`src/rtl/uart_pkg.sv`:
```
// Shared types and constants for the UART transmit-side buffer.
package uart_pkg;
  localparam int UART_WIDTH = 8;

  typedef enum logic [1:0] {
    S_IDLE = 2'd0,
    S_REQ  = 2'd1,
    S_ACK  = 2'd2,
    S_DONE = 2'd3
  } txf_state_t;
endpackage

```
`src/rtl/uart_sync_fifo.sv`:
```
// Circular byte FIFO with registered full/empty/level flags and sticky overflow.
// UART_TXF_ALMOST_FULL_EN adds AF_LEVEL and a registered almost_full_o.
module uart_sync_fifo #(
  parameter int DEPTH = 8,
  parameter int WIDTH = 8
`ifdef UART_TXF_ALMOST_FULL_EN
  ,
  parameter int AF_LEVEL = DEPTH - 2
`endif
) (
  input  logic                     clk,
  input  logic                     rst,
  input  logic [WIDTH-1:0]         wr_data_i,
  input  logic                     wr_en_i,
  input  logic                     rd_en_i,
  output logic [WIDTH-1:0]         rd_data_o,
  output logic                     full_o,
  output logic                     empty_o,
  output logic [$clog2(DEPTH):0]   level_o,
`ifdef UART_TXF_ALMOST_FULL_EN
  output logic                     almost_full_o,
`endif
  output logic                     overflow_o
);
  localparam int AW = $clog2(DEPTH);
  localparam int LW = AW + 1;

  logic [WIDTH-1:0] mem_q [DEPTH];
  logic [LW-1:0]    wr_ptr_q, wr_ptr_d, rd_ptr_q, rd_ptr_d, level_q, level_d;
  logic             full_q, empty_q, overflow_q;
  logic             wr_ok, rd_ok;

  // Gating uses the flags as they stood at the start of the cycle, so a
  // same-edge pop never frees a slot for a write while full.
  assign wr_ok    = wr_en_i && !full_q;
  assign rd_ok    = rd_en_i && !empty_q;
  assign wr_ptr_d = wr_ok ? wr_ptr_q + LW'(1) : wr_ptr_q;
  assign rd_ptr_d = rd_ok ? rd_ptr_q + LW'(1) : rd_ptr_q;
  assign level_d  = wr_ptr_d - rd_ptr_d;

  always_ff @(posedge clk) begin
    if (wr_ok) mem_q[wr_ptr_q[AW-1:0]] <= wr_data_i;
  end

  always_ff @(posedge clk) begin
    if (rst) begin
      wr_ptr_q   <= '0;
      rd_ptr_q   <= '0;
      level_q    <= '0;
      full_q     <= 1'b0;
      empty_q    <= 1'b1;
      overflow_q <= 1'b0;
    end else begin
      wr_ptr_q   <= wr_ptr_d;
      rd_ptr_q   <= rd_ptr_d;
      level_q    <= level_d;
      full_q     <= (level_d == LW'(DEPTH));
      empty_q    <= (level_d == '0);
      overflow_q <= overflow_q | (wr_en_i & full_q);
    end
  end

`ifdef UART_TXF_ALMOST_FULL_EN
  logic almost_full_q;
  always_ff @(posedge clk) begin
    if (rst) almost_full_q <= 1'b0;
    else     almost_full_q <= (level_d >= LW'(AF_LEVEL));
  end
  assign almost_full_o = almost_full_q;
`endif

  assign rd_data_o  = mem_q[rd_ptr_q[AW-1:0]];
  assign full_o     = full_q;
  assign empty_o    = empty_q;
  assign level_o    = level_q;
  assign overflow_o = overflow_q;
endmodule

```
`src/rtl/uart_tx_fifo.sv`:
```
// Byte FIFO plus request sequencer feeding the UART core's transmit path.
// UART_TXF_ALMOST_FULL_EN adds parameter AF_LEVEL and output almost_full.
module uart_tx_fifo
  import uart_pkg::*;
#(
  parameter int DEPTH       = 8,
  parameter int WIDTH       = UART_WIDTH,
  parameter int ACK_TIMEOUT = 15
`ifdef UART_TXF_ALMOST_FULL_EN
  ,
  parameter int AF_LEVEL    = DEPTH - 2
`endif
) (
  input  logic                   clk,
  input  logic                   rst,
  input  logic [WIDTH-1:0]       wr_data,
  input  logic                   wr_en,
  output logic                   full,
  output logic                   empty,
  output logic [$clog2(DEPTH):0] level,
  output logic                   overflow,
  output logic                   ack_err,
`ifdef UART_TXF_ALMOST_FULL_EN
  output logic                   almost_full,
`endif
  input  logic                   tx_busy,
  output logic                   tx_req,
  output logic [WIDTH-1:0]       tx_data
);
  localparam int CW = (ACK_TIMEOUT > 2) ? $clog2(ACK_TIMEOUT) : 1;

  txf_state_t       state_q, state_d;
  logic [CW-1:0]    cnt_q, cnt_d;
  logic             tx_req_q, tx_req_d, ack_err_q, ack_err_d, pop;
  logic [WIDTH-1:0] tx_data_q, tx_data_d, head;

  uart_sync_fifo #(
    .DEPTH(DEPTH), .WIDTH(WIDTH)
`ifdef UART_TXF_ALMOST_FULL_EN
    , .AF_LEVEL(AF_LEVEL)
`endif
  ) u_fifo (
    .clk(clk), .rst(rst),
    .wr_data_i(wr_data), .wr_en_i(wr_en),
    .rd_en_i(pop), .rd_data_o(head),
    .full_o(full), .empty_o(empty), .level_o(level),
`ifdef UART_TXF_ALMOST_FULL_EN
    .almost_full_o(almost_full),
`endif
    .overflow_o(overflow)
  );

  always_comb begin
    state_d   = state_q;
    cnt_d     = cnt_q;
    tx_req_d  = 1'b0;
    tx_data_d = tx_data_q;
    ack_err_d = ack_err_q;
    pop       = 1'b0;
    case (state_q)
      S_IDLE: if (!empty && !tx_busy) begin
        pop       = 1'b1;
        tx_data_d = head;
        tx_req_d  = 1'b1;
        state_d   = S_REQ;
      end
      S_REQ: begin
        cnt_d   = '0;
        state_d = S_ACK;
      end
      // Timeout fires on the edge where the count would reach ACK_TIMEOUT-1,
      // i.e. ACK_TIMEOUT edges after tx_req rose.
      S_ACK: begin
        if (tx_busy) state_d = S_DONE;
        else if (cnt_q == CW'(ACK_TIMEOUT - 2)) begin
          ack_err_d = 1'b1;
          state_d   = S_IDLE;
        end else cnt_d = cnt_q + CW'(1);
      end
      S_DONE: if (!tx_busy) state_d = S_IDLE;
      default: state_d = S_IDLE;
    endcase
  end

  always_ff @(posedge clk) begin
    if (rst) begin
      state_q   <= S_IDLE;
      cnt_q     <= '0;
      tx_req_q  <= 1'b0;
      tx_data_q <= '0;
      ack_err_q <= 1'b0;
    end else begin
      state_q   <= state_d;
      cnt_q     <= cnt_d;
      tx_req_q  <= tx_req_d;
      tx_data_q <= tx_data_d;
      ack_err_q <= ack_err_d;
    end
  end

  assign tx_req  = tx_req_q;
  assign tx_data = tx_data_q;
  assign ack_err = ack_err_q;
endmodule
```
`config.mk`:
```
export PLATFORM = asap7
export DESIGN_NAME = uart_tx_fifo
export DESIGN_NICKNAME = d
export VERILOG_FILES = /design/src/rtl/uart_pkg.sv /design/src/rtl/uart_sync_fifo.sv /design/src/rtl/uart_tx_fifo.sv
export SDC_FILE = /design/constraint.sdc
export NUM_CORES = 1
export LEC_CHECK = 0
export ABC_AREA = 1
export BUFFER_PORTS_ARGS = -buffer_cell BUFx2_ASAP7_75t_R
export CAP_MARGIN = 40
export CORE_UTILIZATION = 28
export CORNER = BC
export CTS_CLUSTER_SIZE = 20
export DETAILED_ROUTE_END_ITERATION = 6
export GPL_TIMING_DRIVEN = 0
export HOLD_SLACK_MARGIN = 8.0
export SETUP_SLACK_MARGIN = 15.0
export SLEW_MARGIN = 20
export SYNTH_ARGS = -nofsm -noshare
export SYNTH_HDL_FRONTEND = slang
export SYNTH_SLANG_ARGS = --single-unit
```
`constraint.sdc`:
```
# times in ps, capacitances in fF
create_clock -name clk -period 240 [get_ports clk]
set_input_delay 48 -clock clk [delete_from_list [all_inputs] [get_ports clk]]
set_output_delay 48 -clock clk [all_outputs]
set_load 10 [all_outputs]
```
==> results.sh, run 1 <==
export IMPL_status="complete, no violations"
export IMPL_hp_class="input port to register"
export IMPL_cts_num_sinks=95
export IMPL_die_h_microns=17.24
export IMPL_synth_net_count=518
export IMPL_holdPathStages=2
export IMPL_routed_wl_microns=1251
export IMPL_path_delay_family="simple AND/OR/NAND/NOR gates"
export IMPL_die_w_microns=17.24
export IMPL_hpwl_microns=929.7
export IMPL_overflow=0
export IMPL_synth_cell_types=27
export IMPL_fin_util_pct=31.73
export IMPL_drv_cap=0
export IMPL_firstDrtPassIters=4
export IMPL_diodes=0
export IMPL_cts_buffer_depth=2
export IMPL_cpPeakStageDelay_ps=45
export IMPL_rsz0062_at_grt="false"
export IMPL_clk_latency_ps=52
export IMPL_path_common_cell="NOR3x1"
export IMPL_place_gp_congestion=0.5625
export IMPL_netlist_area_sq_um=65.06
export IMPL_grtUsageTotal_pct=5.246
export IMPL_p_per_area_nw_per_um2=31010
export IMPL_whs_ps=17.11
export IMPL_grt_pass1_vias=3956
export IMPL_synth_flop_cell="DFFHQNx1"
export IMPL_wire_per_inst_microns=1.887
export IMPL_synth_top_cells_by_area="DFFHQNx1, AO21x1, NOR2x1"
export IMPL_power_mw=2.258
export IMPL_path_clk_slew_ps=25
export IMPL_synth_warnings=1
export IMPL_grt_pass1_wl_microns=2005
export IMPL_ys_seq_elements=95
export IMPL_via_count=4220
export IMPL_syn_to_final_growth_pct=11.90
export IMPL_synth_commonest_cells="AO21x1, DFFHQNx1, NOR2x1, NAND2x1, INVx1"
export IMPL_max_slew_margin_pct=78.81
export IMPL_cp_max_fo=8
export IMPL_cp_cell_sequence="NAND2x1, NOR3x1, NAND2x2, XNOR2x2, XOR2x2, NOR2x2, NOR3x1"
export IMPL_drc=0
export IMPL_cts_tree="done"
export IMPL_cp_num_buf_inv=0
export IMPL_core_region_area_sq_um=229.4
export IMPL_holdPathEnd="u_fifo.mem_q[5][0]"
export IMPL_fin_area_sq_um=72.80
export IMPL_period_minus_slack_ps=218.3
export IMPL_r2r_end="u_fifo.full_o"
export IMPL_cp_data_required_time_ps=280
export IMPL_drive_above_1_share_pct=29.22
export IMPL_worstMarginPinSlew_ps=67.82
export IMPL_postPlaceCellArea_sq_um=70.29
export IMPL_rows=56
export IMPL_io_buffers=27
export IMPL_fillers=1064
export IMPL_maxSlewViolCount=0
export IMPL_drtIter0Drc=79
export IMPL_routed_via_density=6.365
export IMPL_initial_utilization_pct=28.36
export IMPL_setup_viol_count_final=0
export IMPL_numCtsBuffers=9
export IMPL_slowest_stage="DFFHQNx1"
export IMPL_reg2reg_from="u_fifo.full_o"
export IMPL_synth_cells=505
export IMPL_yosysMostFrequentCell="AO21x1"
export IMPL_clock_root_buffer="BUFx4"
export IMPL_worstRegToRegCells=7
export IMPL_clock_fmax_ghz=4.581
export IMPL_netlist_area_leader_share_pct=42.58
export IMPL_end_kind="register"
export IMPL_dieArea_sq_um=297.3
export IMPL_synth_seq_area_share_pct=42.58
export IMPL_antenna_left=0
export IMPL_final_hold_viol_count=0
export IMPL_min_delay_start="wr_data[0]"
export IMPL_irDropWorstVdd_mv=8.005
export IMPL_ios=29
export IMPL_synth_top_cell_by_area="DFFHQNx1"
export IMPL_fin_skew_ps=4.139
export IMPL_ctsHtreeMaxLevel=3
export IMPL_startpoint_type="register"
export IMPL_layout_nets=559
export IMPL_finalNonFillerCells=663
export IMPL_rrSetupSlack_ps=22
export IMPL_cp_arrival_ps=259
export IMPL_grt_max_degree=18
export IMPL_layout_worst_path_cycle_share_pct=90.95
export IMPL_path_class="register to register"
export IMPL_place_inst=644
export IMPL_async_reset_ff_share_pct=0
export IMPL_leakagePower_nw=44.61
export IMPL_syn_avg_cell_area_sq_um=0.1288
[power breakdown]
group	internal [mW]	leakage, nW	switching (mW)	total (mW)
Combinational	0.438	29.2	0.427	0.864
Clock	0.145	1.44	0.234	0.379
Sequential	0.900	14.0	0.114	1.01
Total	1.48	44.6	0.775	2.26
[state kept, by name, indices dropped and copies added, names as in the netlist]
| signal | flops |
|---|---|
| ack_err | 1 |
| cnt_q | 4 |
| state_q | 2 |
| tx_data | 8 |
| tx_req | 1 |
| u_fifo.empty_o | 1 |
| u_fifo.full_o | 1 |
| u_fifo.level_o | 4 |
| u_fifo.mem_q | 64 |
| u_fifo.overflow_o | 1 |
| u_fifo.rd_ptr_q | 4 |
| u_fifo.wr_ptr_q | 4 |
[worst max-delay path by stage]
| stage | start | end | slack [ps] | cells past startpoint |
|---|---|---|---|---|
| 2_1_floorplan | state_q[0] | u_fifo.level_o[2] | 27 | 8 |
| 3_3_place_gp | tx_busy | u_fifo.level_o[2] | -2 | 10 |
| 3_5_place_dp | tx_busy | u_fifo.level_o[2] | -3 | 10 |
| 4_1_cts | state_q[0] | u_fifo.full_o | 17 | 10 |
| 5_1_grt | u_fifo.full_o | u_fifo.full_o | 16 | 7 |
| 6_report | u_fifo.full_o | u_fifo.full_o | 22 | 7 |
[stage by stage]
step                worst slack, ps  TNS, ps
finish                        21.72        0
global route                  15.56        0
CTS                           16.53        0
detailed placement           -2.797   -3.342
global placement             -1.802   -1.802
floorplan                     27.02        0
[timing repair]
| action | in CTS | in global routing |
|---|---|---|
| setup buffers | 0 | 3 |
| pin swaps | 1 | 1 |
| setup endpoints to repair | 1 | 5 |
| hold buffers | 0 | 0 |
| hold endpoints to repair | 0 | 0 |
| gates cloned | 0 | 0 |
| gates resized for setup | 0 | 1 |
[logic make-up after synthesis]
family                   count (synthesis)  share of synthesized area, %
AO/OA/AOI/OAI                          167                         25.28
XOR/XNOR                                13                         3.227
adder cells (fa/ha/maj)                  1                        0.3138
buffers and inverters                   70                         6.230
flip-flops                              95                         42.58
AND/OR/NAND/NOR                        159                         22.37
[final cells by class]
| type | count | area (sq um) | area share [%] |
|---|---|---|---|
| Timing Repair Buffer | 30 | 2.231 | 3.064 |
| Clock inverter | 5 | 1.006 | 1.382 |
| Clock buffer | 11 | 1.225 | 1.682 |
| Sequential cell | 95 | 27.72 | 38.07 |
| Buffer | 31 | 2.274 | 3.124 |
| Multi-Input combinational cell | 340 | 33.30 | 45.74 |
| Tap cell | 112 | 3.266 | 4.486 |
| Inverter | 39 | 1.779 | 2.443 |
[worst reg2reg max path: stages (launching register included)]
cell and delay, ps:
DFFHQNx1 45, NAND2x1 26, NOR3x1 23, NAND2x2 26
XNOR2x2 35, XOR2x2 30, NOR2x2 11, NOR3x1 12
[layer usage]
layer / GRT usage [%] / wire length, microns / vias up
M1: - / - / 1731
M2: 12.91 / 558 / 2277
M3: 9.860 / 574 / 189
M4: 1.425 / 95 / 23
M5: 1.461 / 23 / 0
M6: 0 / 0 / 0
M7: 0 / 0 / -
[layout by cell type, fill, tap and decap left out, types with 2 or more instances in the layout]
| cell | netlist | routed |
|---|---|---|
| AO221x1 | 7 | 7 |
| DFFHQNx1 | 95 | 94 |
| INVx2 | 3 | 3 |
| OA21x2 | 18 | 18 |
| AO21x1 | 110 | 110 |
| OA211x2 | 2 | 2 |
| BUFx2 | 30 | 58 |
| NOR2x2 | 3 | 3 |
| NOR2x1 | 67 | 67 |
| AND3x1 | 10 | 10 |
| NOR3x1 | 3 | 3 |
| AOI21x1 | 16 | 16 |
| OAI21x1 | 6 | 6 |
| BUFx4 | 0 | 9 |
| AND2x2 | 33 | 33 |
| XNOR2x2 | 3 | 3 |
| INVx1 | 35 | 35 |
| XOR2x2 | 9 | 9 |
| OA22x2 | 7 | 7 |
| NAND2x2 | 3 | 3 |
| BUFx3 | 1 | 4 |
| INVx6 | 0 | 2 |
| NAND2x1 | 38 | 38 |
Note: power is estimated with default switching activity, not from simulation.
==> inputs of run 2 (changes only) <==
--- a/config.mk
+++ b/config.mk
@@ -8,7 +8,7 @@
 export ABC_AREA = 1
 export BUFFER_PORTS_ARGS = -buffer_cell BUFx2_ASAP7_75t_R
 export CAP_MARGIN = 40
-export CORE_UTILIZATION = 28
+export CORE_UTILIZATION = 40
 export CORNER = BC
 export CTS_CLUSTER_SIZE = 20
 export DETAILED_ROUTE_END_ITERATION = 6
==> run 2 against run 1 <==
- utilization grew 14 points
- via count shrank 1.3%
- die area shrank 27%
- register-to-register slack gained 2 ps
- sequential share of layout area grew 0.46 points
- clock skew shrank 1.3 ps
- global-route usage grew 1.8 points
- flip-flop and latch count is the same
- cell count shrank 3.2%
- critical path depth grew 2
- maximum frequency grew 0.71%
- critical endpoint is now u_fifo.empty_o
- largest power group unchanged
==> results.sh, run 2 (synthesis gave the netlist of run 1 again) <==
export IMPL_status="complete, no violations"
export IMPL_min_delay_start="wr_data[3]"
export IMPL_end_kind="register"
export IMPL_fin_ws_ps=23.27
export IMPL_cp_cell_sequence="INVx1, XOR2x2, AOI21x1, NAND2x1, INVx1, NOR2x1, NAND2x1, AND2x2, AOI21x1"
export IMPL_pwr_share_seq_pct=45.0
export IMPL_period_minus_slack_ps=216.7
export IMPL_path_clk_slew_ps=22
export IMPL_final_cell_mix="AO21x1, DFFHQNx1, NOR2x1, BUFx2, NAND2x1"
export IMPL_grt_max_degree=17
export IMPL_antenna_left=0
export IMPL_leakagePower_nw=44.55
export IMPL_slowest_stage="DFFHQNx1"
export IMPL_fin_skew_ps=2.875
export IMPL_cts_tree="done"
export IMPL_dieArea_sq_um=217.7
export IMPL_overflow=0
export IMPL_diodes=0
export IMPL_ctsHtreeMaxLevel=3
export IMPL_grtUsageTotal_pct=7.078
export IMPL_grt_pass1_wl_microns=1915
export IMPL_die_h_microns=14.75
export IMPL_cts_num_sinks=95
export IMPL_clk_latency_ps=49
export IMPL_path_class="register to register"
export IMPL_power_mw=2.253
export IMPL_maxSlewViolCount=0
export IMPL_routed_via_density=6.489
export IMPL_hp_class="input port to register"
export IMPL_rows=46
export IMPL_drv_cap=0
export IMPL_rsz0062_at_grt="false"
export IMPL_reg2reg_from="u_fifo.wr_ptr_q[2]"
export IMPL_path_delay_family="simple AND/OR/NAND/NOR gates"
export IMPL_firstDrtPassIters=4
export IMPL_cp_arrival_ps=257
export IMPL_startpoint_type="register"
export IMPL_largest_reg_flops=64
export IMPL_cts_buffer_depth=2
export IMPL_power_switching_mw=0.7570
export IMPL_wire_per_inst_microns=1.846
export IMPL_wl_m2_microns=540
export IMPL_wl_m3_microns=546
export IMPL_irDropWorstVdd_mv=5.648
export IMPL_final_hold_viol_count=0
export IMPL_core_region_area_sq_um=157.6
export IMPL_drive_above_1_share_pct=29.09
export IMPL_setup_viol_count_final=0
export IMPL_ios=29
export IMPL_final_common_cell="AO21x1"
export IMPL_worstSetupStartpoint="u_fifo.wr_ptr_q[2]"
export IMPL_clock_fmax_ghz=4.614
export IMPL_drc=0
export IMPL_via_count=4166
export IMPL_numCtsBuffers=9
export IMPL_layout_nets=558
export IMPL_dp_slack_ps=-4.057
export IMPL_hpwl_microns=871.1
export IMPL_grt_pass1_vias=3975
export IMPL_p_per_area_nw_per_um2=31320
export IMPL_p_sw_share_pct=33.60
export IMPL_wl_m4_microns=64
export IMPL_drtIter0Drc=89
export IMPL_io_buffers=27
export IMPL_p_int_mw=1.496
export IMPL_die_w_microns=14.75
export IMPL_cp_data_required_time_ps=281
export IMPL_max_slew_margin_pct=79.74
export IMPL_syn_to_final_growth_pct=10.58
export IMPL_clkPwrFrac_pct=16.9
export IMPL_cp_num_buf_inv=2
export IMPL_cpPeakStageDelay_ps=50
export IMPL_routed_wl_microns=1185
export IMPL_worstMarginPinSlew_ps=64.83
export IMPL_initial_utilization_pct=41.28
export IMPL_clock_root_buffer="BUFx4"
export IMPL_place_gp_congestion=0.5367
export IMPL_combPwrFrac_pct=38.1
export IMPL_finalNonFillerCells=642
export IMPL_layout_worst_path_cycle_share_pct=90.30
export IMPL_place_inst=624
export IMPL_final_setup_tns_ps=0
export IMPL_cp_max_fo=6
-- run 2: power groups by stage --
| stage | combinational, mW | sequential [mW] | clock [mW] |
|---|---|---|---|
| 2_1_floorplan | 0.759 | 1.03 | 0 |
| 3_3_place_gp | 0.847 | 1.04 | 0 |
| 3_5_place_dp | 0.851 | 1.04 | 0 |
| 4_1_cts | 0.855 | 1.02 | 0.384 |
| 5_1_grt | 0.896 | 1.03 | 0.402 |
| 6_report | 0.857 | 1.01 | 0.381 |
-- run 2: through the flow --
step / utilization [%] / cell area (sq um) / hold slack, ps
2_1_floorplan: - / 65.06 / 43.30
3_3_place_gp: 44.23 / 69.71 / 44.17
3_5_place_dp: 44.23 / 69.71 / 44.11
4_1_cts: 45.52 / 71.75 / 17.59
5_1_grt: 45.64 / 71.94 / 16.87
6_report: 45.64 / 71.94 / 19.09
-- run 2: final timing paths --
kind	cells past startpoint	end	slack [ps]
setup / recovery	9	u_fifo.empty_o	23
hold / removal	2	u_fifo.mem_q[6][3]	19
setup reg to reg	9	u_fifo.empty_o	23
hold reg to reg	2	u_fifo.mem_q[3][1]	45
-- run 2: final cells by class --
cell class / instances / area (sq um)
buffer: 31 / 2.274
clock buffer: 11 / 1.385
clock inverter: 5 / 0.6561
fill: 797 / 85.67
inverter: 39 / 1.779
multi-input combinational: 340 / 33.30
sequential: 95 / 27.72
tap: 92 / 2.683
timing repair buffer: 29 / 2.143
-- run 2: timing repair --
action,CTS,global route
setup buffers,0,2
gates resized for setup,0,1
endpoints found under the setup margin,0,4
hold buffers,0,0
-- run 2: per-layer routing --
metal	vias to the layer above	track usage, %	part of all wire (%)
M1	1729	-	-
M2	2256	17.11	46
M3	152	13.28	46
M4	29	1.575	5.4
M5	0	2.625	2.8
M6	0	0	0
M7	-	0	0
==> inputs of run 3 (changes only) <==
--- a/config.mk
+++ b/config.mk
@@ -18,4 +18,6 @@
 export SLEW_MARGIN = 20
 export SYNTH_ARGS = -nofsm -noshare
 export SYNTH_HDL_FRONTEND = slang
+export SYNTH_HIERARCHICAL = 1
+export SYNTH_MINIMUM_KEEP_SIZE = 0
 export SYNTH_SLANG_ARGS = --single-unit
==> run 3 against run 2 <==
- the flow now finishes with violations (setup timing)
- sequential power shrank 6%
- routed wire length rose by 4.1%
- clock-buffer cell count grew 1
- combinational power shrank 8.2%
- sequential share of layout area shrank 2.7 points
==> results.sh, run 3 <==
export IMPL_routed_via_density=6.468
export IMPL_cts_tree="done"
export IMPL_cp_cell_sequence="INVx4, INVx2, AND4x2, BUFx12f, NAND2x2, XOR2x2, INVx2, NOR2x1, FAx1, INVx1, FAx1, BUFx3, INVx4, OAI21x1, AOI21x1, OAI21x1, NOR2x1"
export IMPL_path_clk_slew_ps=22
export IMPL_drc=0
export IMPL_max_slew_margin_pct=81.11
export IMPL_cpPeakStageDelay_ps=49
export IMPL_routed_wl_microns=1234
export IMPL_syn_to_final_growth_pct=12.35
export IMPL_r2r_end="u_fifo/full_o"
export IMPL_rsz0062_at_grt="true"
export IMPL_diodes=0
export IMPL_drtIter0Drc=87
export IMPL_rrSetupSlack_ps=-39
export IMPL_wl_m3_microns=596
export IMPL_synth_flop_cell="DFFHQNx1"
export IMPL_firstDrtPassIters=3
export IMPL_path_class="register to register"
export IMPL_setup_viol_count_final=3
export IMPL_end_kind="register"
export IMPL_antenna_left=0
export IMPL_die_w_microns=15.13
export IMPL_slowest_stage="DFFHQNx2"
export IMPL_holdPathStages=3
export IMPL_dieArea_sq_um=228.8
export IMPL_wl_m2_microns=553
export IMPL_synth_cell_types=31
export IMPL_violations="setup timing"
export IMPL_final_cell_mix="AO21x1, DFFHQNx1, NOR2x1, BUFx2, NAND2x1"
export IMPL_die_h_microns=15.13
export IMPL_synth_seq_area_share_pct=40.19
export IMPL_largest_reg_flops=64
export IMPL_maxSlewViolCount=0
export IMPL_cp_arrival_ps=321
export IMPL_place_gp_congestion=0.5314
export IMPL_grt_max_degree=17
export IMPL_overflow=0
export IMPL_fin_area_sq_um=77.45
export IMPL_synth_top_cell_by_area="DFFHQNx1"
export IMPL_worstRegToRegCells=17
export IMPL_synth_net_count=544
export IMPL_hpwl_microns=921.6
export IMPL_syn_avg_cell_area_sq_um=0.1301
export IMPL_status="finished, violations left"
export IMPL_async_reset_ff_share_pct=0
export IMPL_cts_buffer_depth=2
export IMPL_rows=48
export IMPL_min_delay_start="rst"
export IMPL_wl_m4_microns=58
export IMPL_grt_pass1_vias=4181
export IMPL_ios=29
export IMPL_clock_fmax_ghz=3.585
export IMPL_whs_ps=18.46
export IMPL_via_count=4424
export IMPL_synth_top_cells_by_area="DFFHQNx1, AO21x1, NOR2x1"
export IMPL_period_minus_slack_ps=278.9
export IMPL_drive_above_1_share_pct=30.95
export IMPL_drv_cap=0
export IMPL_hp_class="input port to register"
export IMPL_ys_seq_elements=95
export IMPL_synth_cells=530
export IMPL_grt_pass1_wl_microns=2012
export IMPL_startpoint_type="register"
export IMPL_leakagePower_nw=49.82
export IMPL_io_buffers=28
export IMPL_synth_commonest_cells="DFFHQNx1, AO21x1, NOR2x1, INVx1, NAND2x1"
export IMPL_wire_per_inst_microns=1.804
export IMPL_yosysMostFrequentCell="DFFHQNx1"
export IMPL_netlist_area_sq_um=68.93
export IMPL_cp_max_fo=5
export IMPL_ctsHtreeMaxLevel=3
export IMPL_irDropWorstVdd_mv=5.492
export IMPL_worstMarginPinSlew_ps=60.46
export IMPL_cp_data_required_time_ps=282
export IMPL_synth_warnings=33
export IMPL_fin_skew_ps=3.718
export IMPL_reg2reg_from="u_fifo/empty_o"
export IMPL_cts_num_sinks=95
export IMPL_clk_latency_ps=50
export IMPL_p_per_area_nw_per_um2=28070
export IMPL_netlist_area_leader_share_pct=40.19
export IMPL_layout_nets=597
export IMPL_postPlaceCellArea_sq_um=73.98
export IMPL_layout_worst_path_cycle_share_pct=116.2
export IMPL_final_hold_viol_count=0
export IMPL_clock_root_buffer="BUFx4"
export IMPL_numCtsBuffers=9
export IMPL_holdPathEnd="cnt_q[2]"
export IMPL_initial_utilization_pct=40.70
export IMPL_grtUsageTotal_pct=6.873
export IMPL_fin_ws_ps=-38.94
export IMPL_core_region_area_sq_um=169.4
==> run 3: cell types whose count changed after synthesis, moves of 11 or more <==
| cell | previous run | this run |
|---|---|---|
| AND2x2 | 33 | 11 |
| BUFx2 | 30 | 13 |
| AO21x1 | 110 | 94 |
| BUFx3 | 1 | 16 |
| AOI21x1 | 16 | 29 |
| NOR2x1 | 67 | 78 |
==> run 3: report_power, final <==
group          total (mW)  leakage [nW]  switching (mW)  internal [mW]
Combinational       0.787          33.7           0.387          0.400
Sequential          0.948          14.2          0.0953          0.853
Clock               0.439          1.94           0.220          0.218
==> run 3: final cells by class <==
cell class                      instances  area [sq um]
Buffer                                 32         2.916
Tap cell                               96         2.799
Sequential cell                        95         27.72
Fill cell                             887         91.91
Clock inverter                          4        0.3791
Inverter                               44         2.231
Multi-Input combinational cell        359         36.29
Timing Repair Buffer                   42         3.251
Clock buffer                           12         1.866
==> run 3: per-layer routing <==
metal | vias up | GRT usage (%) | part of all wire (%)
M2 | 2438 | 16.46 | 45
M3 | 134 | 13.38 | 48
M7 | - | 0 | 0
M6 | 0 | 0 | 0
M1 | 1826 | - | -
M4 | 26 | 1.542 | 4.7
M5 | 0 | 2.038 | 2.0
==> run 3: critical path, delay by kind of cell (launching register included) <==
| kind | cells | cell delay [ps] |
|---|---|---|
| AND/OR/NAND/NOR | 4 | 55 |
| adder cells (fa/ha/maj) | 2 | 29 |
| XOR/XNOR | 1 | 26 |
| AO/OA/AOI/OAI | 3 | 31 |
| flip-flops | 1 | 49 |
| buffers and inverters | 7 | 79 |
==> run 3: cell families (layout without fill, tap and decap cells) <==
logic type,after synthesis,count (layout),share of synthesized area [%]
simple gates,170,170,23.79
compound gates,176,176,25.59
fa+ha+maj,2,2,0.5922
xor+xnor,11,11,2.580
buf+inv,76,134,7.255
flops,95,95,40.19
==> run 3: timing repair <==
action / 4_1_cts / 5_1_grt
pin swaps: 5 / 2
endpoints found under the hold margin: 1 / 0
setup buffers: 6 / 7
gates resized for setup: 0 / 1
endpoints found under the setup margin: 5 / 4
hold buffers: 1 / 0
==> run 3: per-stage QoR <==
step	power (mW)	setup TNS [ps]	setup WS [ps]	cells	utilization, %
6_report	2.174	-115.3	-38.94	684	45.73
5_1_grt	2.241	-157.2	-51.64	684	45.73
4_1_cts	2.164	-135.9	-46.25	677	45.36
3_5_place_dp	1.723	-301.9	-84.67	654	43.68
3_3_place_gp	1.718	-291.0	-81.25	654	43.68
2_1_floorplan	1.643	-224.7	-67.11	530	-
==> run 3: how the worst max path moves through the flow <==
stage,end,from,depth (start not counted)
global route,u_fifo/full_o,u_fifo/empty_o,17
floorplan,u_fifo/full_o,u_fifo/empty_o,17
global placement,u_fifo/level_o[3],tx_busy,17
CTS,u_fifo/full_o,u_fifo/empty_o,17
finish,u_fifo/full_o,u_fifo/empty_o,17
detailed placement,u_fifo/full_o,tx_busy,17
